File: config.mk
export PLATFORM = asap7
export DESIGN_NAME = gcm_block_dispatcher
export DESIGN_NICKNAME = d
export VERILOG_FILES = /design/src/rtl/gcm_block_dispatcher.sv
export SDC_FILE = /design/constraint.sdc
export NUM_CORES = 1
export LEC_CHECK = 0
export ABC_AREA = 1
export BUFFER_PORTS_ARGS = -buffer_cell BUFx2_ASAP7_75t_R
export CAP_MARGIN = 20
export CORE_MARGIN = 1.5
export CORE_UTILIZATION = 30
export CORNER = TC
export DETAILED_ROUTE_END_ITERATION = 10
export PLACE_DENSITY = 0.49
export SLEW_MARGIN = 10
export SYNTH_ARGS = -nofsm -noshare
export SYNTH_HDL_FRONTEND = slang
export SYNTH_SLANG_ARGS = --single-unit
File: constraint.sdc
# times in ps, capacitances in fF
create_clock -name clk -period 530 [get_ports clk]
set_input_delay 53 -clock clk [delete_from_list [all_inputs] [get_ports clk]]
set_output_delay 53 -clock clk [all_outputs]
set_load 5 [all_outputs]
File: src/rtl/gcm_block_dispatcher.sv
// Central block sequencer for the parallel AES-GCM workers: takes one frame header,
// then streams its 128-bit blocks round-robin to the workers with counter/phase/flag tags.
module gcm_block_dispatcher #(
   parameter int N_WORKERS  = 4,
   parameter int MAX_BLOCKS = 100000,
   parameter int CNT_W      = 17
) (
   input  logic                 clk,
   input  logic                 rst_n,
   input  logic                 i_hdr_valid,
   output logic                 o_hdr_ready,
   input  logic [63:0]          i_hdr_aad_bits,
   input  logic [63:0]          i_hdr_pt_bits,
   input  logic [95:0]          i_hdr_iv,
   input  logic                 i_blk_valid,
   output logic                 o_blk_ready,
   input  logic [127:0]         i_blk_data,
   output logic [N_WORKERS-1:0] o_disp_valid,
   input  logic [N_WORKERS-1:0] i_disp_ready,
   output logic [127:0]         o_disp_data,
   output logic [95:0]          o_disp_iv,
   output logic [CNT_W-1:0]     o_disp_counter,
   output logic [2:0]           o_disp_phase,
   output logic                 o_disp_new_instance,
   output logic                 o_disp_last,
   output logic                 o_busy,
   output logic                 o_hdr_err
);

   localparam int          SEL_W     = (N_WORKERS > 1) ? $clog2(N_WORKERS) : 1;
   localparam logic [64:0] MAX_BLK_C = 65'(MAX_BLOCKS);

   typedef enum logic [1:0] {
      ST_IDLE   = 2'd0,
      ST_CHECK  = 2'd1,
      ST_STREAM = 2'd2,
      ST_DRAIN  = 2'd3
   } state_t;

   state_t               state_r;
   state_t               state_nxt_s;

   // Block counts are kept at 65 bits so a 64-bit length can never wrap into a legal size.
   logic [64:0]          aad_blk_s;
   logic [64:0]          pt_blk_s;
   logic [64:0]          tot_s;
   logic [64:0]          aad_blk_r;
   logic [64:0]          pt_blk_r;
   logic [64:0]          tot_r;
   logic [64:0]          idx_ext_s;
   logic [95:0]          iv_r;
   logic [CNT_W-1:0]     idx_r;

   logic                 hdr_fire_s;
   logic                 hdr_bad_s;
   logic                 blk_fire_s;
   logic                 disp_fire_s;
   logic                 reg_free_s;
   logic                 last_idx_s;
   logic                 blk_ready_s;
   logic [N_WORKERS-1:0] target_s;

   logic                 hdr_ready_r;
   logic                 busy_r;
   logic                 hdr_err_r;
   logic [N_WORKERS-1:0] disp_valid_r;
   logic [127:0]         disp_data_r;
   logic [CNT_W-1:0]     disp_counter_r;
   logic [2:0]           disp_phase_r;
   logic                 disp_new_r;
   logic                 disp_last_r;

   function automatic logic [2:0] phase_f(input logic [64:0] i, input logic [64:0] aad,
                                          input logic [64:0] pt, input logic [64:0] tot);
      logic [2:0] ph;
      if (i < aad) begin
         ph = 3'b010;
      end else if ((i == aad) && (pt == 65'd1)) begin
         ph = 3'b111;
      end else if ((i == (tot - 65'd1)) && (pt > 65'd1)) begin
         ph = 3'b011;
      end else if (i == aad) begin
         ph = 3'b000;
      end else begin
         ph = 3'b001;
      end
      return ph;
   endfunction

   assign aad_blk_s   = ({1'b0, i_hdr_aad_bits} + 65'd127) >> 7;
   assign pt_blk_s    = ({1'b0, i_hdr_pt_bits} + 65'd127) >> 7;
   assign tot_s       = aad_blk_s + pt_blk_s;
   assign hdr_bad_s   = (tot_s == 65'd0) || (tot_s > MAX_BLK_C);
   assign hdr_fire_s  = i_hdr_valid & hdr_ready_r;
   assign idx_ext_s   = {{(65-CNT_W){1'b0}}, idx_r};
   assign last_idx_s  = (idx_ext_s == (tot_r - 65'd1));
   assign disp_fire_s = |(disp_valid_r & i_disp_ready);
   assign reg_free_s  = ~(|disp_valid_r) | disp_fire_s;
   assign blk_fire_s  = i_blk_valid & blk_ready_s;

   // Round-robin target: low bits of the block index select the worker.
   always_comb begin
      target_s = {N_WORKERS{1'b0}};
      target_s[idx_r[SEL_W-1:0]] = 1'b1;
   end

   // State register
   always_ff @(posedge clk or negedge rst_n) begin
      if (!rst_n) begin
         state_r <= ST_IDLE;
      end else begin
         state_r <= state_nxt_s;
      end
   end

   // Next-state logic
   always_comb begin
      state_nxt_s = state_r;
      case (state_r)
         ST_IDLE: begin
            if (hdr_fire_s) state_nxt_s = ST_CHECK;
            else            state_nxt_s = ST_IDLE;
         end
         ST_CHECK: begin
            if (hdr_err_r) state_nxt_s = ST_IDLE;
            else           state_nxt_s = ST_STREAM;
         end
         ST_STREAM: begin
            if (blk_fire_s && last_idx_s) state_nxt_s = ST_DRAIN;
            else                          state_nxt_s = ST_STREAM;
         end
         ST_DRAIN: begin
            if (reg_free_s) state_nxt_s = ST_IDLE;
            else            state_nxt_s = ST_DRAIN;
         end
         default: state_nxt_s = ST_IDLE;
      endcase
   end

   // Output decode: block ready only while streaming with room in the output register
   always_comb begin
      blk_ready_s = 1'b0;
      if (state_r == ST_STREAM) begin
         blk_ready_s = reg_free_s;
      end else begin
         blk_ready_s = 1'b0;
      end
   end

   // Registered status outputs, derived from the upcoming state
   always_ff @(posedge clk or negedge rst_n) begin
      if (!rst_n) begin
         hdr_ready_r <= 1'b0;
         busy_r      <= 1'b0;
         hdr_err_r   <= 1'b0;
      end else begin
         hdr_ready_r <= (state_nxt_s == ST_IDLE);
         busy_r      <= (state_nxt_s != ST_IDLE);
         hdr_err_r   <= hdr_fire_s & hdr_bad_s;
      end
   end

   // Header latch and block index
   always_ff @(posedge clk or negedge rst_n) begin
      if (!rst_n) begin
         aad_blk_r <= 65'd0;
         pt_blk_r  <= 65'd0;
         tot_r     <= 65'd0;
         iv_r      <= 96'd0;
         idx_r     <= {CNT_W{1'b0}};
      end else begin
         if (hdr_fire_s) begin
            aad_blk_r <= aad_blk_s;
            pt_blk_r  <= pt_blk_s;
            tot_r     <= tot_s;
            iv_r      <= i_hdr_iv;
         end
         if (state_r == ST_CHECK) begin
            idx_r <= {CNT_W{1'b0}};
         end else if (blk_fire_s) begin
            idx_r <= idx_r + CNT_W'(1);
         end
      end
   end

   // Output register: reload on input handshake, clear when the target worker takes it
   always_ff @(posedge clk or negedge rst_n) begin
      if (!rst_n) begin
         disp_valid_r   <= {N_WORKERS{1'b0}};
         disp_data_r    <= 128'd0;
         disp_counter_r <= {CNT_W{1'b0}};
         disp_phase_r   <= 3'b000;
         disp_new_r     <= 1'b0;
         disp_last_r    <= 1'b0;
      end else if (blk_fire_s) begin
         disp_valid_r   <= target_s;
         disp_data_r    <= i_blk_data;
         disp_counter_r <= idx_r;
         disp_phase_r   <= phase_f(idx_ext_s, aad_blk_r, pt_blk_r, tot_r);
         disp_new_r     <= (idx_r == {CNT_W{1'b0}});
         disp_last_r    <= last_idx_s;
      end else if (disp_fire_s) begin
         disp_valid_r   <= {N_WORKERS{1'b0}};
      end
   end

   assign o_hdr_ready         = hdr_ready_r;
   assign o_blk_ready         = blk_ready_s;
   assign o_busy              = busy_r;
   assign o_hdr_err           = hdr_err_r;
   assign o_disp_valid        = disp_valid_r;
   assign o_disp_data         = disp_data_r;
   assign o_disp_iv           = iv_r;
   assign o_disp_counter      = disp_counter_r;
   assign o_disp_phase        = disp_phase_r;
   assign o_disp_new_instance = disp_new_r;
   assign o_disp_last         = disp_last_r;

endmodule

Yosys cells after proc, flatten, opt, wreduce, memory -nomap -nowiden
Index checks and enable logic that the tools add are counted.
W data, S select, Z words.
{"block": "word_totals", "wordCells": 67, "output_inout_bits": 254, "register_bits": 453, "inputBits": 360}
{"block": "op_classes", "n_eq_ne": 6, "muxes": 16, "bitwise_logic": 6, "n_lt_le_gt_ge": 5, "n_reduce_logical": 14, "addsub": 5}
{"operator": "$add A64 B7 Y65 const B", "n": 2}
{"operator": "$eq A17 B65 Y1", "n": 1}
{"operator": "$logic_not A65 Y1", "n": 1}
{"operator": "$sub A65 B1 Y65 const B", "n": 1}
{"operator": "$add A58 B58 Y59", "n": 1}
{"operator": "$gt A59 B17 Y1 const B", "n": 1}
{"operator": "$eq A17 B58 Y1", "n": 1}
{"operator": "$eq A58 B1 Y1 const B", "n": 1}
{"operator": "$gt A58 B1 Y1 const B", "n": 1}
{"operator": "$lt A17 B58 Y1", "n": 1}
{"operator": "$mux W17", "n": 2}
{"operator": "$add A17 B1 Y17 const B", "n": 1}
{"operator": "$logic_not A17 Y1", "n": 1}
{"operator": "$mux W4", "n": 2}
{"operator": "$pmux W2 S4", "n": 1}
{"operator": "$reduce_or A4 Y1", "n": 2}
{"operator": "$mux W2", "n": 3}
{"operator": "$mux W3", "n": 2}
{"operator": "$reduce_bool A2 Y1", "n": 3}
{"operator": "$mux W1", "n": 5}
{"operator": "$and A4 B4 Y4", "n": 1}
{"operator": "$eq A2 B2 Y1 const B", "n": 2}
{"operator": "$logic_and A1 B1 Y1", "n": 4}
{"operator": "$logic_not A2 Y1", "n": 2}
{"operator": "other kinds (8)", "n": 10}

Logic depth before layout (Yosys ltp)
Gate-level depths: netlist of the first run.
{"block": "depth", "ltp_word": 9, "mapped_depth": 28, "depth_no_buf": 27}

Least setup slack after synthesis of the first run
OpenSTA, ideal clock, no wires.
{"block": "synth_timing", "kind": "input to register", "startpoint": "input port i_hdr_aad_bits[1]", "endpoint": "register hdr_err_r, in the netlist o_hdr_err", "path_buffers": 0, "required_time_ps": 501.4, "t_arrival_ps": 547.9, "path_slack_ps": -46.4, "setup_ps": 28.6, "stages": 23, "cell_sequence": "NOR2x1 -> NAND2x2 -> NOR2x2 -> XNOR2x2 -> NAND2x1 -> INVx1 -> FAx1 -> INVx1 -> NAND3x1 -> AOI21x1 -> AOI21x1 -> INVx1 -> NAND2x1 -> AOI21x1 -> OAI21x1 -> NAND2x2 -> XOR2x2 -> NOR2x1 -> NAND3x1 -> NOR3x1 -> NAND2x1 -> NAND2x1 -> AOI21x1"}
{"block": "synth_between", "elab_chain_cells": 5, "elab_cells_between_ends": 6, "cone_classes": "add/sub: 2; order compare: 1; bitwise: 1; reduce/logical: 2"}
{"element": "start: declaration", "line": "12", "source": "input logic [63:0] i_hdr_aad_bits,"}
{"element": "$add A64 B7 Y65 (*)", "line": "90", "source": "assign aad_blk_s = ({1'b0, i_hdr_aad_bits} + 65'd127) >> 7;"}
{"element": "$add A58 B58 Y59 (*)", "line": "92", "source": "assign tot_s = aad_blk_s + pt_blk_s;"}
{"element": "$gt A59 B17 Y1 / $logic_not A65 Y1 (equally long branches)", "line": "93", "source": "assign hdr_bad_s = (tot_s == 65'd0) || (tot_s > MAX_BLK_C);"}
{"element": "$logic_or A1 B1 Y1 (*)", "line": "93"}
{"element": "$and A1 B1 Y1 (*)", "line": "159", "source": "hdr_err_r <= hdr_fire_s & hdr_bad_s;"}
{"element": "end signal: assignment", "line": "159"}
{"element": "end: declaration", "line": "65", "source": "logic hdr_err_r;"}
Every way passes the cells marked *; elsewhere a longest branch is shown, timed or not.
A chain may end at the register's enable or synchronous reset.

Worst setup path in the final report of the first run
{"block": "layout_timing", "startpoint": "input port i_hdr_aad_bits[17]", "endpoint": "register hdr_err_r, in the netlist o_hdr_err"}
Same word-level chain as after synthesis.

==> results, run 1 <==
- The worst setup path is captured at a flip-flop.
- The startpoint of the tightest hold check path is i_blk_data[97].
- The number of filler cells placed in the layout is 8,736.
- The minimum clock period after layout is approximately 520 ps.
- The xor/xnor cell area share of the yosys netlist is between 7 and 8%.
- The worst path uses 98.6% of the clock period.
- The tool flagged a number of max-cap violations equal to 0.
- For this run the aggregate overflow at the end of global routing stands at 0.
- The path type of the worst setup path is in2reg.
- After synthesis, the largest family of logic cells by area is simple AND/OR/NAND/NOR gates.
- The worst-path maximum fanout is 4.
- In the global route stage, M2 resource usage came out at 26.0%.
- The average cell area after synthesis is 0.124 µm².
- After detailed routing, the number of vias per cell comes to approximately 6.5.
- Counting stages on the worst path, the most repeated cell is NOR2x1_ASAP7_75t_R.
- The tree is rooted in a BUFx8_ASAP7_75t_R.
- Measured against its own limit, the worst slew margin works out to under 10%.
- The repair_antennas step left the layout with diodes totalling 0.
- The post-synthesis simple-gate area fraction is approximately 33%.
- TritonCTS built the clock tree.
- The highest-utilization routing layer at the global route stage is M2.
- In the synthesized netlist the dominant register cell turns out to be DFFASRHQNx1_ASAP7_75t_R.
- The number of nets with antenna violations after detailed routing is 0.
- The region available for standard cell placement spans 1650 µm².
- The number of global-route vias before repair is about 39,000.
- The clock transition at the registers of the reported paths is a little under 20 ps.
- The multi-input combinational cells in the finished layout cover a total of roughly 300 µm².
- The min-delay analysis places its worst path in the category in2reg.
- In the synthesized netlist the async set-or-reset flop fraction comes to 100%.
- After routing the design area is between 600 and 700 µm².
- The final number of hold-violating endpoints is 0.
- The final layout net count is between 6,000 and 7,000.
- The setup-violating endpoint count in the final report is 0.
- The worst register-to-register path has a setup slack of 25 ps.
- The signal on the critical path passes through BUFx2, NAND2x1, NOR2x1, NAND2x1, NOR2x1, NAND2x2, INVx3, NAND3x1, XOR2x2, XOR2x2, NOR2x1, NAND2x2, NOR2x1, NAND2x1, AOI211x1, NOR2x1, XOR2x2, NOR2x1, NAND2x1, NOR2x1, BUFx3, AOI21x1, AOI21x1.
- The maximum vdd drop is approximately 4.6 mV.
- The detailed router finished its first iteration with 734 violations.
- The total global-route track usage is 10.1%.
- The worst setup slack after placement is -87.4 ps.
- CTS built an H-tree with a depth of 1.
- Entering global routing, the biggest net connects 122 pins.
- At the worst endpoint, the required time is ~600 ps.
- The slowest stage of the critical path is the XOR2x2_ASAP7_75t_R cell.
- The total clock buffers created by CTS is 28.
- After floorplanning, the core was divided into 150 placement rows.
- The worst path arrival time is 596 ps.
- In this run the static leakage power is around 520 nW.
- The number of buffers on the longest clock path is 3.
- The first-pass GRT wire length is around 24,000 µm.
- The M3 wire length is between 7000 and 8000 µm.
- The count of buffers added on input and output ports is between 600 and 700.
- The gate count of the mapped netlist is 4,043.
- The endpoint of the worst register-to-register path is idx_r[6].
- After synthesis, the most frequently instantiated cells are NOR2x1_ASAP7_75t_R, INVx1_ASAP7_75t_R, NAND2x1_ASAP7_75t_R.
- The flow ran to the end, and the final reports show no timing, DRC or antenna violations.
- Tracing the worst setup path back leads to its startpoint at i_hdr_aad_bits[17].
- The number of cells on the worst reg-to-reg path is 12.
- The compound-cell area share of the yosys netlist is between 10% and 20%.
- Pin placement for this block handled 614 I/O pins.
- Derived from the worst setup path, the maximum achievable clock frequency is 1910 MHz.
- The total wirelength of the detailed-routed design is 16,800 µm.
- The synthesized-area fraction occupied by adder cells is 0.356%.
- Power spread over the standard cell area amounts to about 8700 nW/µm².
- The worst-skew pair later-pin latency is between 100 and 150 ps.
- Across all hold checks on the routed design, the worst slack comes to 11.8 ps.
- The most common cell in the synthesized netlist is NOR2x1_ASAP7_75t_R.
- After detailed routing, the number of remaining DRC violations is 0.
- The post-detailed-route wirelength per cell is around 2.5 µm.
- The worst hold path was traced through 5 stages.
- The clock sink count is 447.
- The start of the worst register-to-register path is o_disp_valid[3].
- Detailed placement ended at an HPWL of approximately 14,000 µm.
- Registers take roughly 170 µm².
- The area overhead of the layout relative to synthesis is 39.0%.
- The delay of the slowest cell on the worst path is ~44 ps.
- The congestion estimate from routability-driven global placement came to about 0.6.
- The width of the chip is 43.8 µm.
- Setup slack on the critical path of the routed design comes to ~7.5 ps.
- The nature of the critical path startpoint is a primary input.
- The pin slew with the least headroom to its limit is 298 ps.
- The worst hold path terminates at o_disp_data[97].
- The post-synth design cell area is around 500 µm².
- Of all cell types, the one taking the most synthesized area is DFFASRHQNx1_ASAP7_75t_R.
- The design draws approximately 6.0 mW.
- The fraction of M3 tracks used by global routing is 19.7%.
- The worst clock skew is between 10 and 15 ps.
- The unique cell type count in the Yosys netlist is 43.
- The global routing M4 resource utilization is approximately 2.7%.
- The total length of routed M4 wires is 1790 µm.
- The number of optimization iterations in the first detailed-route pass is 4.
- The detailed router placed 44,200 vias in this run.
- From bottom edge to top edge, the die measures 43.8 µm.
- Sequential elements use between 30% and 40% of the synthesized area.
- The warning count from the yosys run is 1.
- Synthesis inferred 447 register bits.
- The placed instances occupy a cell area of roughly 640 µm².
- The full die area is 1920 µm².
- The fraction of final layout cells sized beyond drive strength 1 is about two fifths.
- For this block, wires on M2 add up to ~7100 µm.
- The max-slew violation count came to 0.
- In the post-synthesis netlist, the biggest area contributors are DFFASRHQNx1_ASAP7_75t_R, NOR2x1_ASAP7_75t_R, NAND2x1_ASAP7_75t_R.
- For this configuration, the core starts out at a cell density of 30.3%.
- The share of Yosys cell area claimed by the top area cell type is between 30% and 40%.
## power breakdown
group / total [mW] / switching, mW / internal [mW]
clock network: 0.825 / 0.390 / 0.435
logic: 3.24 / 1.76 / 1.48
registers: 1.98 / 0.353 / 1.62
total: 6.04 / 2.50 / 3.54
## cell families (layout without fill, tap and decap cells)
kind of cell,count (synthesis),in the layout
AO/OA/AOI/OAI,865,865
XOR/XNOR,238,238
adder cells (fa/ha/maj),13,13
buffers and inverters,747,2659
flip-flops,447,447
other,1,447
AND/OR/NAND/NOR,1732,1732
## what timing repair did
action | in CTS | in global routing
endpoints found under the hold margin | 305 | 0
hold buffers | 616 | 0
setup endpoints to repair | 0 | 25
setup buffers | 0 | 1
## cell usage in the layout (no fill, tap or decap), types with 7 or more instances in the layout
| cell type | Yosys | final |
|---|---|---|
| NOR2x1_ASAP7_75t_R | 659 | 652 |
| AND2x2_ASAP7_75t_R | 118 | 118 |
| INVx2_ASAP7_75t_R | 26 | 34 |
| AOI21x1_ASAP7_75t_R | 181 | 181 |
| BUFx16f_ASAP7_75t_R | 0 | 25 |
| OR2x2_ASAP7_75t_R | 8 | 8 |
| BUFx6f_ASAP7_75t_R | 2 | 30 |
| AND5x1_ASAP7_75t_R | 33 | 33 |
| NOR3x1_ASAP7_75t_R | 29 | 29 |
| INVx1_ASAP7_75t_R | 602 | 592 |
| AO21x1_ASAP7_75t_R | 452 | 452 |
| OR4x1_ASAP7_75t_R | 9 | 9 |
| AND4x1_ASAP7_75t_R | 64 | 64 |
| BUFx10_ASAP7_75t_R | 0 | 8 |
| BUFx8_ASAP7_75t_R | 0 | 13 |
| DFFASRHQNx1_ASAP7_75t_R | 447 | 447 |
| TIEHIx1_ASAP7_75t_R | 1 | 447 |
| XOR2x2_ASAP7_75t_R | 182 | 182 |
| OR3x1_ASAP7_75t_R | 26 | 26 |
| AND3x1_ASAP7_75t_R | 186 | 186 |
| NAND2x1_ASAP7_75t_R | 463 | 446 |
| OAI21x1_ASAP7_75t_R | 180 | 180 |
| OA211x2_ASAP7_75t_R | 13 | 13 |
| MAJx2_ASAP7_75t_R | 12 | 12 |
| NAND2x2_ASAP7_75t_R | 35 | 52 |
| BUFx3_ASAP7_75t_R | 2 | 713 |
| NAND3x2_ASAP7_75t_R | 3 | 7 |
| XNOR2x2_ASAP7_75t_R | 50 | 50 |
| OA21x2_ASAP7_75t_R | 16 | 16 |
| BUFx2_ASAP7_75t_R | 114 | 1228 |
| NOR2x2_ASAP7_75t_R | 31 | 38 |
| NAND3x1_ASAP7_75t_R | 64 | 60 |
## worst max-delay path by stage
stage                            to  slack (ps)
after floorplan           o_hdr_err         -27
after global placement    o_hdr_err         -87
after detailed placement  o_hdr_err         -87
after CTS                 o_hdr_err          17
after global routing      o_hdr_err        -0.3
final                     o_hdr_err           8
## state kept, by name, indices dropped and copies added (netlist names), 4 cells and up
signal and flops:
tot_r 59, pt_blk_r 58, aad_blk_r 58, idx_r 17, o_disp_valid 4, o_disp_data 128
o_disp_iv 96, o_disp_counter 17
## cell type report
| class | count | area share (%) |
|---|---|---|
| tap | 376 | 1.58 |
| timing repair buffer | 1978 | 22.8 |
| tie | 447 | 2.82 |
| inverter | 629 | 4.05 |
| clock inverter | 11 | 0.288 |
| sequential | 447 | 24.4 |
| clock buffer | 41 | 1.54 |
| multi-input combinational | 2848 | 42.5 |
## layer usage
| layer | vias up | share of wire [%] |
|---|---|---|
| M7 | - | 0 |
| M3 | 2348 | 45 |
| M6 | 0 | 0 |
| M5 | 0 | 1.9 |
| M1 | 17100 | - |
| M4 | 227 | 11 |
| M2 | 24500 | 42 |
## worst max-delay path: cells and delay by family
family	cells	cell delay [ps]
and+or+nand+nor	14	318
AOI/OAI and AO/OA	3	40
xor gates and xnor gates	3	116
buffers and inverters	3	58
## metrics by stage
step                TNS [ps]  utilization [%]  cells
CTS                        0             42.0   6775
finish                     0             42.1   6777
floorplan              -27.1                -   4489
detailed placement      -686             38.5   6107
global route          -0.264             42.1   6777
global placement        -675             38.5   6107
Note: power is estimated with default switching activity, not from simulation.
==> run 2: changes to the inputs <==
Settings changed: BUFFER_PORTS_ARGS -buffer_cell BUFx2_ASAP7_75t_R to -buffer_cell BUFx4_ASAP7_75t_R.
==> results, run 2 (synthesis results as in run 1) <==
- The worst path arrival time is 602 ps.
- Global routing used between 20% and 30% of the available M3 tracks.
- Leaving out fill and tap cells, the most frequent cells in the layout are BUFx3_ASAP7_75t_R, NOR2x1_ASAP7_75t_R, BUFx4_ASAP7_75t_R.
- The floorplan die height is 43.8 µm.
- In this run the standard cell core region covers around 1700 µm².
- The detailed placer's ending HPWL is around 14,000 µm.
- The flip-flop count of the largest register after layout is around 130.
- The class of the tightest hold or removal check is in2reg.
- At the worst endpoint, the required time is 610 ps.
- Dividing the final minimum period by the clock period gives a little over nine tenths.
- In the routed design, unresolved DRC markers number 0.
- The area overhead of the layout relative to synthesis is 41.0%.
- The leakage power summed over all cells is between 500 and 600 nW.
- The reg-to-reg setup timing slack is ~17 ps.
- Summing all multi-input logic gate instances after layout gives ~300 µm².
- The number of global-route vias before repair is around 39,000.
- For the final database, setup skew stands at approximately 16 ps.
- For this design, the sink count on the clock tree is between 400 and 500.
- The floorplan step set the die width to approximately 44 µm.
- Setup repair after global routing left no endpoint under its margin.
- In this run the clock root is driven by a BUFx8_ASAP7_75t_R.
- The max-slew violation count is 0.
- The final number of hold-violating endpoints is 0.
- In this run the deepest clock path goes through 3 buffers.
- The most frequent standard cell in the layout excluding fill and tap cells is BUFx3_ASAP7_75t_R.
- In this run the most critical hold path is launched from i_hdr_iv[11].
- The die covers about 1900 µm².
- The via density per instance is 6.53.
- The TritonCTS clock tree is built.
- The number of buffer cells added on primary ports is 613.
- Prior to clock tree synthesis, the placed netlist has a worst setup slack of -94.2 ps.
- The endpoint with the worst hold slack is o_disp_iv[11].
- For this configuration, the core starts out at a cell density of a little under a third.
- During I/O placement, the number of pins put on the boundary was slightly above 600.
- Measured in cells, the most critical reg-to-reg path has a length of 12.
- The routed design has between 15,000 and 20,000 µm of wire.
- The number of optimization iterations in the first detailed-route pass is 4.
- Dividing total power by cell area gives a power density of 8690 nW/µm².
- After floorplanning, the core was divided into 150 placement rows.
- Once routing completed, OpenROAD measured the worst setup slack at 7.54 ps.
- In this run the critical register-to-register path is captured at o_disp_data[117].
- The flow ran to the end, and the final reports show no timing, DRC or antenna violations.
- IR analysis of the VDD net gives a maximum drop of roughly 4 mV.
- The global routing M4 resource utilization is between 2 and 3%.
- The worst setup path is captured at a flip-flop.
- The worst setup path is of the in2reg kind.
- The total global-route track usage is 10.3%.
- The first global-routing pass estimated 24,300 µm of wire.
- After filler insertion, the fill cell instance count of the layout stands at approximately 8,700.
- The number of antenna diodes in the final layout is 0.
- The worst hold path was traced through 4 stages.
- Detailed routing inserted a total of between 40,000 and 50,000 vias.
- The worst register-to-register path begins at o_disp_valid[3].
- For this run, the post-layout net count is ~6,600.
- The total power is 6.12 mW.
- The minimum clock period after layout is between 500 and 600 ps.
- Counting the buffers created by CTS gives 28.
- The clock reaches the later pin of the worst-skew pair after ~110 ps.
- The highest-utilization routing layer at the global route stage is M2.
- The global routing usage on M2 is 26.0%.
- The maximum number of pins on one net before global-route repair is around 180.
- The post-detailed-route wirelength per cell is 2.55 µm.
- Clock-pin slew was measured on the worst setup and hold paths at about 18 ps.
- The number of H-tree levels is 1.
- The worst-path maximum fanout is 4.
- After the first detailed-routing iteration, the DRC count stood at 727.
- The global placement routability congestion is around 0.6.
- The sequential cell area in the final layout is roughly 170 µm².
- The nature of the critical path startpoint is a primary input.
- In this run the remaining antenna-violating nets after routing total 0.
- The number of violations of the max-capacitance limit is 0.
- Setup violations remaining at the end of the flow were counted as 0.
- The maximum operating frequency is 1910 MHz.
- Cells with a size suffix above 1 make up approximately two fifths of the layout.
- The sum of overflow across all layers after global routing is 0.
- The worst max-slew margin expressed relative to the limit is between 20% and 30%.
- The pin slew with the least headroom to its limit is around 240 ps.
[run 2: cell types whose count changed in the layout (fill, tap and decap cells not counted), sizes merged]
cell,before,now
BUF,2019,1922
INV,636,642
CKINVDC,4,2
[run 2: final cells by class]
class                   instances  share of cell area [%]
clock buffers                  37                    1.45
multi-input cells            2848                    41.9
inverters                     629                    3.99
tie cells                     447                    2.77
flip-flops and latches        447                    24.0
well taps                     376                    1.56
clock inverters                15                   0.275
repair buffers               1885                    24.0
[run 2: worst max-delay path by stage]
stage	from	endpoint	slack [ps]	depth (start not counted)
final	i_hdr_aad_bits[24]	o_hdr_err	8	25
after floorplan	i_hdr_pt_bits[5]	o_hdr_err	-27	20
after detailed placement	i_hdr_pt_bits[15]	o_hdr_err	-94	25
after global routing	i_hdr_aad_bits[22]	o_hdr_err	0.9	25
after global placement	i_hdr_aad_bits[24]	o_hdr_err	-95	25
after CTS	i_hdr_pt_bits[15]	o_hdr_err	25	25
[run 2: where the power goes]
group | internal (mW) | total (mW) | switching [mW]
clock | 0.424 | 0.826 | 0.402
combinational | 1.59 | 3.32 | 1.74
sequential | 1.62 | 1.97 | 0.354
[run 2: per-layer routing]
| layer | up-vias | wire, µm |
|---|---|---|
| M5 | 0 | 324 |
| M3 | 2251 | 7840 |
| M4 | 224 | 1700 |
| M6 | 0 | 0 |
| M1 | 16900 | - |
| M2 | 24300 | 7170 |
| M7 | - | 0 |
[run 2: per-stage QoR]
| stage | TNS [ps] | cells | utilization [%] | hold slack [ps] | cell area, µm² |
|---|---|---|---|---|---|
| floorplan | -27.1 | 4489 | - | 31.8 | 521 |
| global placement | -811 | 6118 | 39.6 | 56.1 | 654 |
| detailed placement | -862 | 6118 | 39.6 | 56.2 | 654 |
| CTS | 0 | 6680 | 42.6 | 0.362 | 704 |
| global route | 0 | 6684 | 42.7 | 0.254 | 705 |
| finish | 0 | 6684 | 42.7 | 6.92 | 705 |
[run 2: repair_timing]
item                                    4_1_cts  5_1_grt
endpoints found under the hold margin       334        0
hold buffers                                510        0
setup buffers                                 0        3
endpoints found under the setup margin        0        1
[run 2: critical path, stage by stage]
cell and delay (ps):
BUFx4_ASAP7_75t_R 27, NAND2x1_ASAP7_75t_R 20, BUFx3_ASAP7_75t_R 21, NOR2x1_ASAP7_75t_R 19
NAND2x1_ASAP7_75t_R 23, NOR2x1_ASAP7_75t_R 22, NAND3x2_ASAP7_75t_R 29, NOR2x1_ASAP7_75t_R 23
XOR2x2_ASAP7_75t_R 38, XOR2x2_ASAP7_75t_R 45, NAND2x1_ASAP7_75t_R 13, NOR2x1_ASAP7_75t_R 26
NAND2x1_ASAP7_75t_R 20, NOR2x1_ASAP7_75t_R 18, OAI21x1_ASAP7_75t_R 22, NAND2x2_ASAP7_75t_R 20
NAND2x1_ASAP7_75t_R 12, NAND2x1_ASAP7_75t_R 20, XOR2x1_ASAP7_75t_R 31, NOR2x1_ASAP7_75t_R 16
NAND2x1_ASAP7_75t_R 14, NOR2x1_ASAP7_75t_R 18, NAND2x1_ASAP7_75t_R 16, NAND2x1_ASAP7_75t_R 12
AOI21x1_ASAP7_75t_R 12
==> run 3: changes to the inputs <==
Settings changed: PLACE_DENSITY 0.49 to 0.47.
Clock period 530 ps to 670 ps, I/O delays scaled along.
==> results, run 3 (synthesis results as in run 1) <==
- The clock reaches the later pin of the worst-skew pair after approximately 110 ps.
- In this run the cell area measured after placement is 593 µm².
- Measured along the y axis, the die boundary spans roughly 44 µm.
- In this run the worst path has a maximum fanout of 5.
- IR analysis of the VDD net gives a maximum drop of around 4.2 mV.
- The power density over the cells is around 7300 nW/µm².
- The number of violations reported at the end of detailed-routing iteration 0 is about 720.
- The number of H-tree levels is 1.
- The total number of placement rows is 150.
- The clock net in this run drives a total of about 450 sinks.
- The critical path endpoint category is a flip-flop.
- The max-slew violation count came to 0.
- The first global-routing pass estimated ~23,000 µm of wire.
- The tightest min-delay check is of the in2reg type.
- The number of filler cells placed in the layout is roughly 8,700.
- For the final database, setup skew stands at approximately 14 ps.
- At the pin with the least slew margin, the transition time is 313 ps.
- The area overhead of the layout relative to synthesis is 26.5%.
- The path type of the worst setup path is in2reg.
- The register with the most flip-flops in the layout has approximately 130 of them.
- The clock period could shrink to 592 ps.
- In this run the deepest clock path goes through 3 buffers.
- The fraction of the cycle the final worst path needs is 88.3%.
- Setup repair after global routing left no endpoint under its margin.
- The final number of hold-violating endpoints is 0.
- Leaving out fill and tap cells, the most frequent cells in the layout are NOR2x1_ASAP7_75t_R, BUFx4_ASAP7_75t_R, INVx1_ASAP7_75t_R.
- The number of buffer cells added on primary ports is roughly 600.
- Setup violations remaining at the end of the flow were counted as 0.
- 0 antenna diodes ended up in the layout.
- The number of optimization iterations in the first detailed-route pass is 4.
- For this run, the total global-route usage over all layers was measured as slightly above 10%.
- Summed over all nets, wire length on M4 after detailed routing comes to approximately 1600 µm.
- Entering global routing, the biggest net connects approximately 150 pins.
- The sum of routed wire segments on M2 is 7080 µm.
- The total negative slack is 0 ps.
- The fraction of final layout cells sized beyond drive strength 1 is between 20% and 30%.
- The master cell of the clock root buffer is BUFx8_ASAP7_75t_R.
- The nature of the critical path startpoint is a primary input.
- The final layout net count is approximately 5,800.
- In this run the static leakage power is 445 nW.
- For this block, the routed nets add up to between 15,000 and 20,000 µm of wire.
- The standard cell core area is ~1700 µm².
- The final cell area excluding filler cells is around 630 µm².
- After detailed routing, the number of vias per cell comes to just under 7.
- The detailed placer's ending HPWL is between 10,000 and 15,000 µm.
- At the end of routability-driven placement, the weighted congestion stood at 0.646.
- The full die area is about 1900 µm².
- The sequential cell area in the final layout is approximately 170 µm².
- The count of nets left with antenna violations once routing finished came out at 0.
- After detailed routing, the number of remaining DRC violations is 0.
- The clock transition at the registers of the reported paths is 17 ps.
- For this run, the top clock speed supported by timing is between 1500 and 2000 MHz.
- Once the floorplan was initialized, standard cells occupied 30.3% of the core.
- Buffers added to address setup during post-CTS repair amount to 0.
- The run finished with clean final reports.
- The via count of the routed design is 40,500.
- The area used by multi-input combinational logic is between 200 and 300 µm².
- The required time of the critical path is 741 ps.
- The post-detailed-route wirelength per cell is about 2.9 µm.
- TritonCTS built the clock tree.
- Hold repair after CTS inserted between 300 and 400 buffers.
- Summed over all nets, wire length on M3 after detailed routing comes to around 7700 µm.
- Leaving out fill and tap cells, the most frequent cell in the layout is NOR2x1_ASAP7_75t_R.
- The worst pin sits at a relative slew slack of under 10%.
- The tool flagged a number of max-cap violations equal to 0.
- The number of global-route vias before repair came to around 35,000.
- The worst path arrival time is between 600 and 700 ps.
- Counting the buffers created by CTS gives 28.
- The die is 43.8 µm wide.
- The total overflow left after global routing is 0.
- The number of top-level design ports is a little over 600.
[run 3: changes by cell type in the layout (fill, tap and decap cells not counted), sizes merged]
cell / previous run / this run
BUF: 1922 / 1099
CKINVDC: 2 / 1
INV: 642 / 636
[run 3: worst max-delay path, cell delays in order]
cell,delay (ps)
BUFx4_ASAP7_75t_R,28
NAND2x1_ASAP7_75t_R,24
NOR2x1_ASAP7_75t_R,22
NAND2x1_ASAP7_75t_R,23
NOR2x1_ASAP7_75t_R,25
NAND2x1_ASAP7_75t_R,25
NOR2x1_ASAP7_75t_R,30
XOR2x2_ASAP7_75t_R,48
NAND3x1_ASAP7_75t_R,22
NAND2x1_ASAP7_75t_R,47
INVx2_ASAP7_75t_R,27
NAND2x1_ASAP7_75t_R,25
NOR2x1_ASAP7_75t_R,23
NAND2x1_ASAP7_75t_R,25
NOR2x1_ASAP7_75t_R,23
NAND2x2_ASAP7_75t_R,19
INVx2_ASAP7_75t_R,9
NOR2x1_ASAP7_75t_R,17
NAND3x1_ASAP7_75t_R,13
NAND2x1_ASAP7_75t_R,20
NOR2x1_ASAP7_75t_R,14
NAND2x1_ASAP7_75t_R,17
NOR2x1_ASAP7_75t_R,17
NAND2x1_ASAP7_75t_R,18
NAND2x1_ASAP7_75t_R,11
AOI21x1_ASAP7_75t_R,12
[run 3: final cells by class]
| class | count | share of cell area (%) |
|---|---|---|
| inverters | 629 | 4.43 |
| clock buffers | 43 | 1.72 |
| tie cells | 447 | 3.09 |
| multi-input cells | 2848 | 46.5 |
| repair buffers | 1056 | 15.6 |
| clock inverters | 8 | 0.171 |
| flip-flops and latches | 447 | 26.8 |
| well taps | 376 | 1.74 |
[run 3: worst paths after layout]
check	to	startpoint	depth (start not counted)	slack (ps)
hold reg to reg	tot_r[33]	tot_r[33]	1	56
setup reg to reg	o_disp_phase[1]	tot_r[0]	16	158
max in group asynchronous	aad_blk_r[18]	rst_n	5	490
hold / removal	o_disp_data[82]	i_blk_data[82]	3	13
min in group asynchronous	o_disp_iv[74]	rst_n	4	22
setup / recovery	o_hdr_err	i_hdr_pt_bits[21]	26	78
[run 3: per-stage QoR]
step           total power, mW  util [%]  hold slack, ps  worst slack (ps)  instances
2_1_floorplan             3.26         -            45.8              79.6       4489
3_3_place_gp              3.95      35.9            55.8             -21.1       5443
3_5_place_dp              3.96      35.9            56.8             -15.8       5443
4_1_cts                   4.65      38.2          0.0278              86.8       5851
5_1_grt                   4.80      38.3            1.90              60.3       5854
6_report                  4.63      38.3            12.6              78.2       5854
[run 3: power by group]
group	internal (mW)	switching (mW)
Clock	0.345	0.305
Combinational	1.09	1.31
Sequential	1.28	0.295
[run 3: routing by layer]
| layer | track usage, % | up-vias | part of all wire, % |
|---|---|---|---|
| M1 | - | 15200 | - |
| M2 | 25.2 | 22900 | 42 |
| M3 | 19.7 | 2052 | 46 |
| M4 | 2.82 | 278 | 9.5 |
| M5 | 1.39 | 0 | 2.4 |
| M6 | 0 | 0 | 0 |
| M7 | 0 | - | 0 |
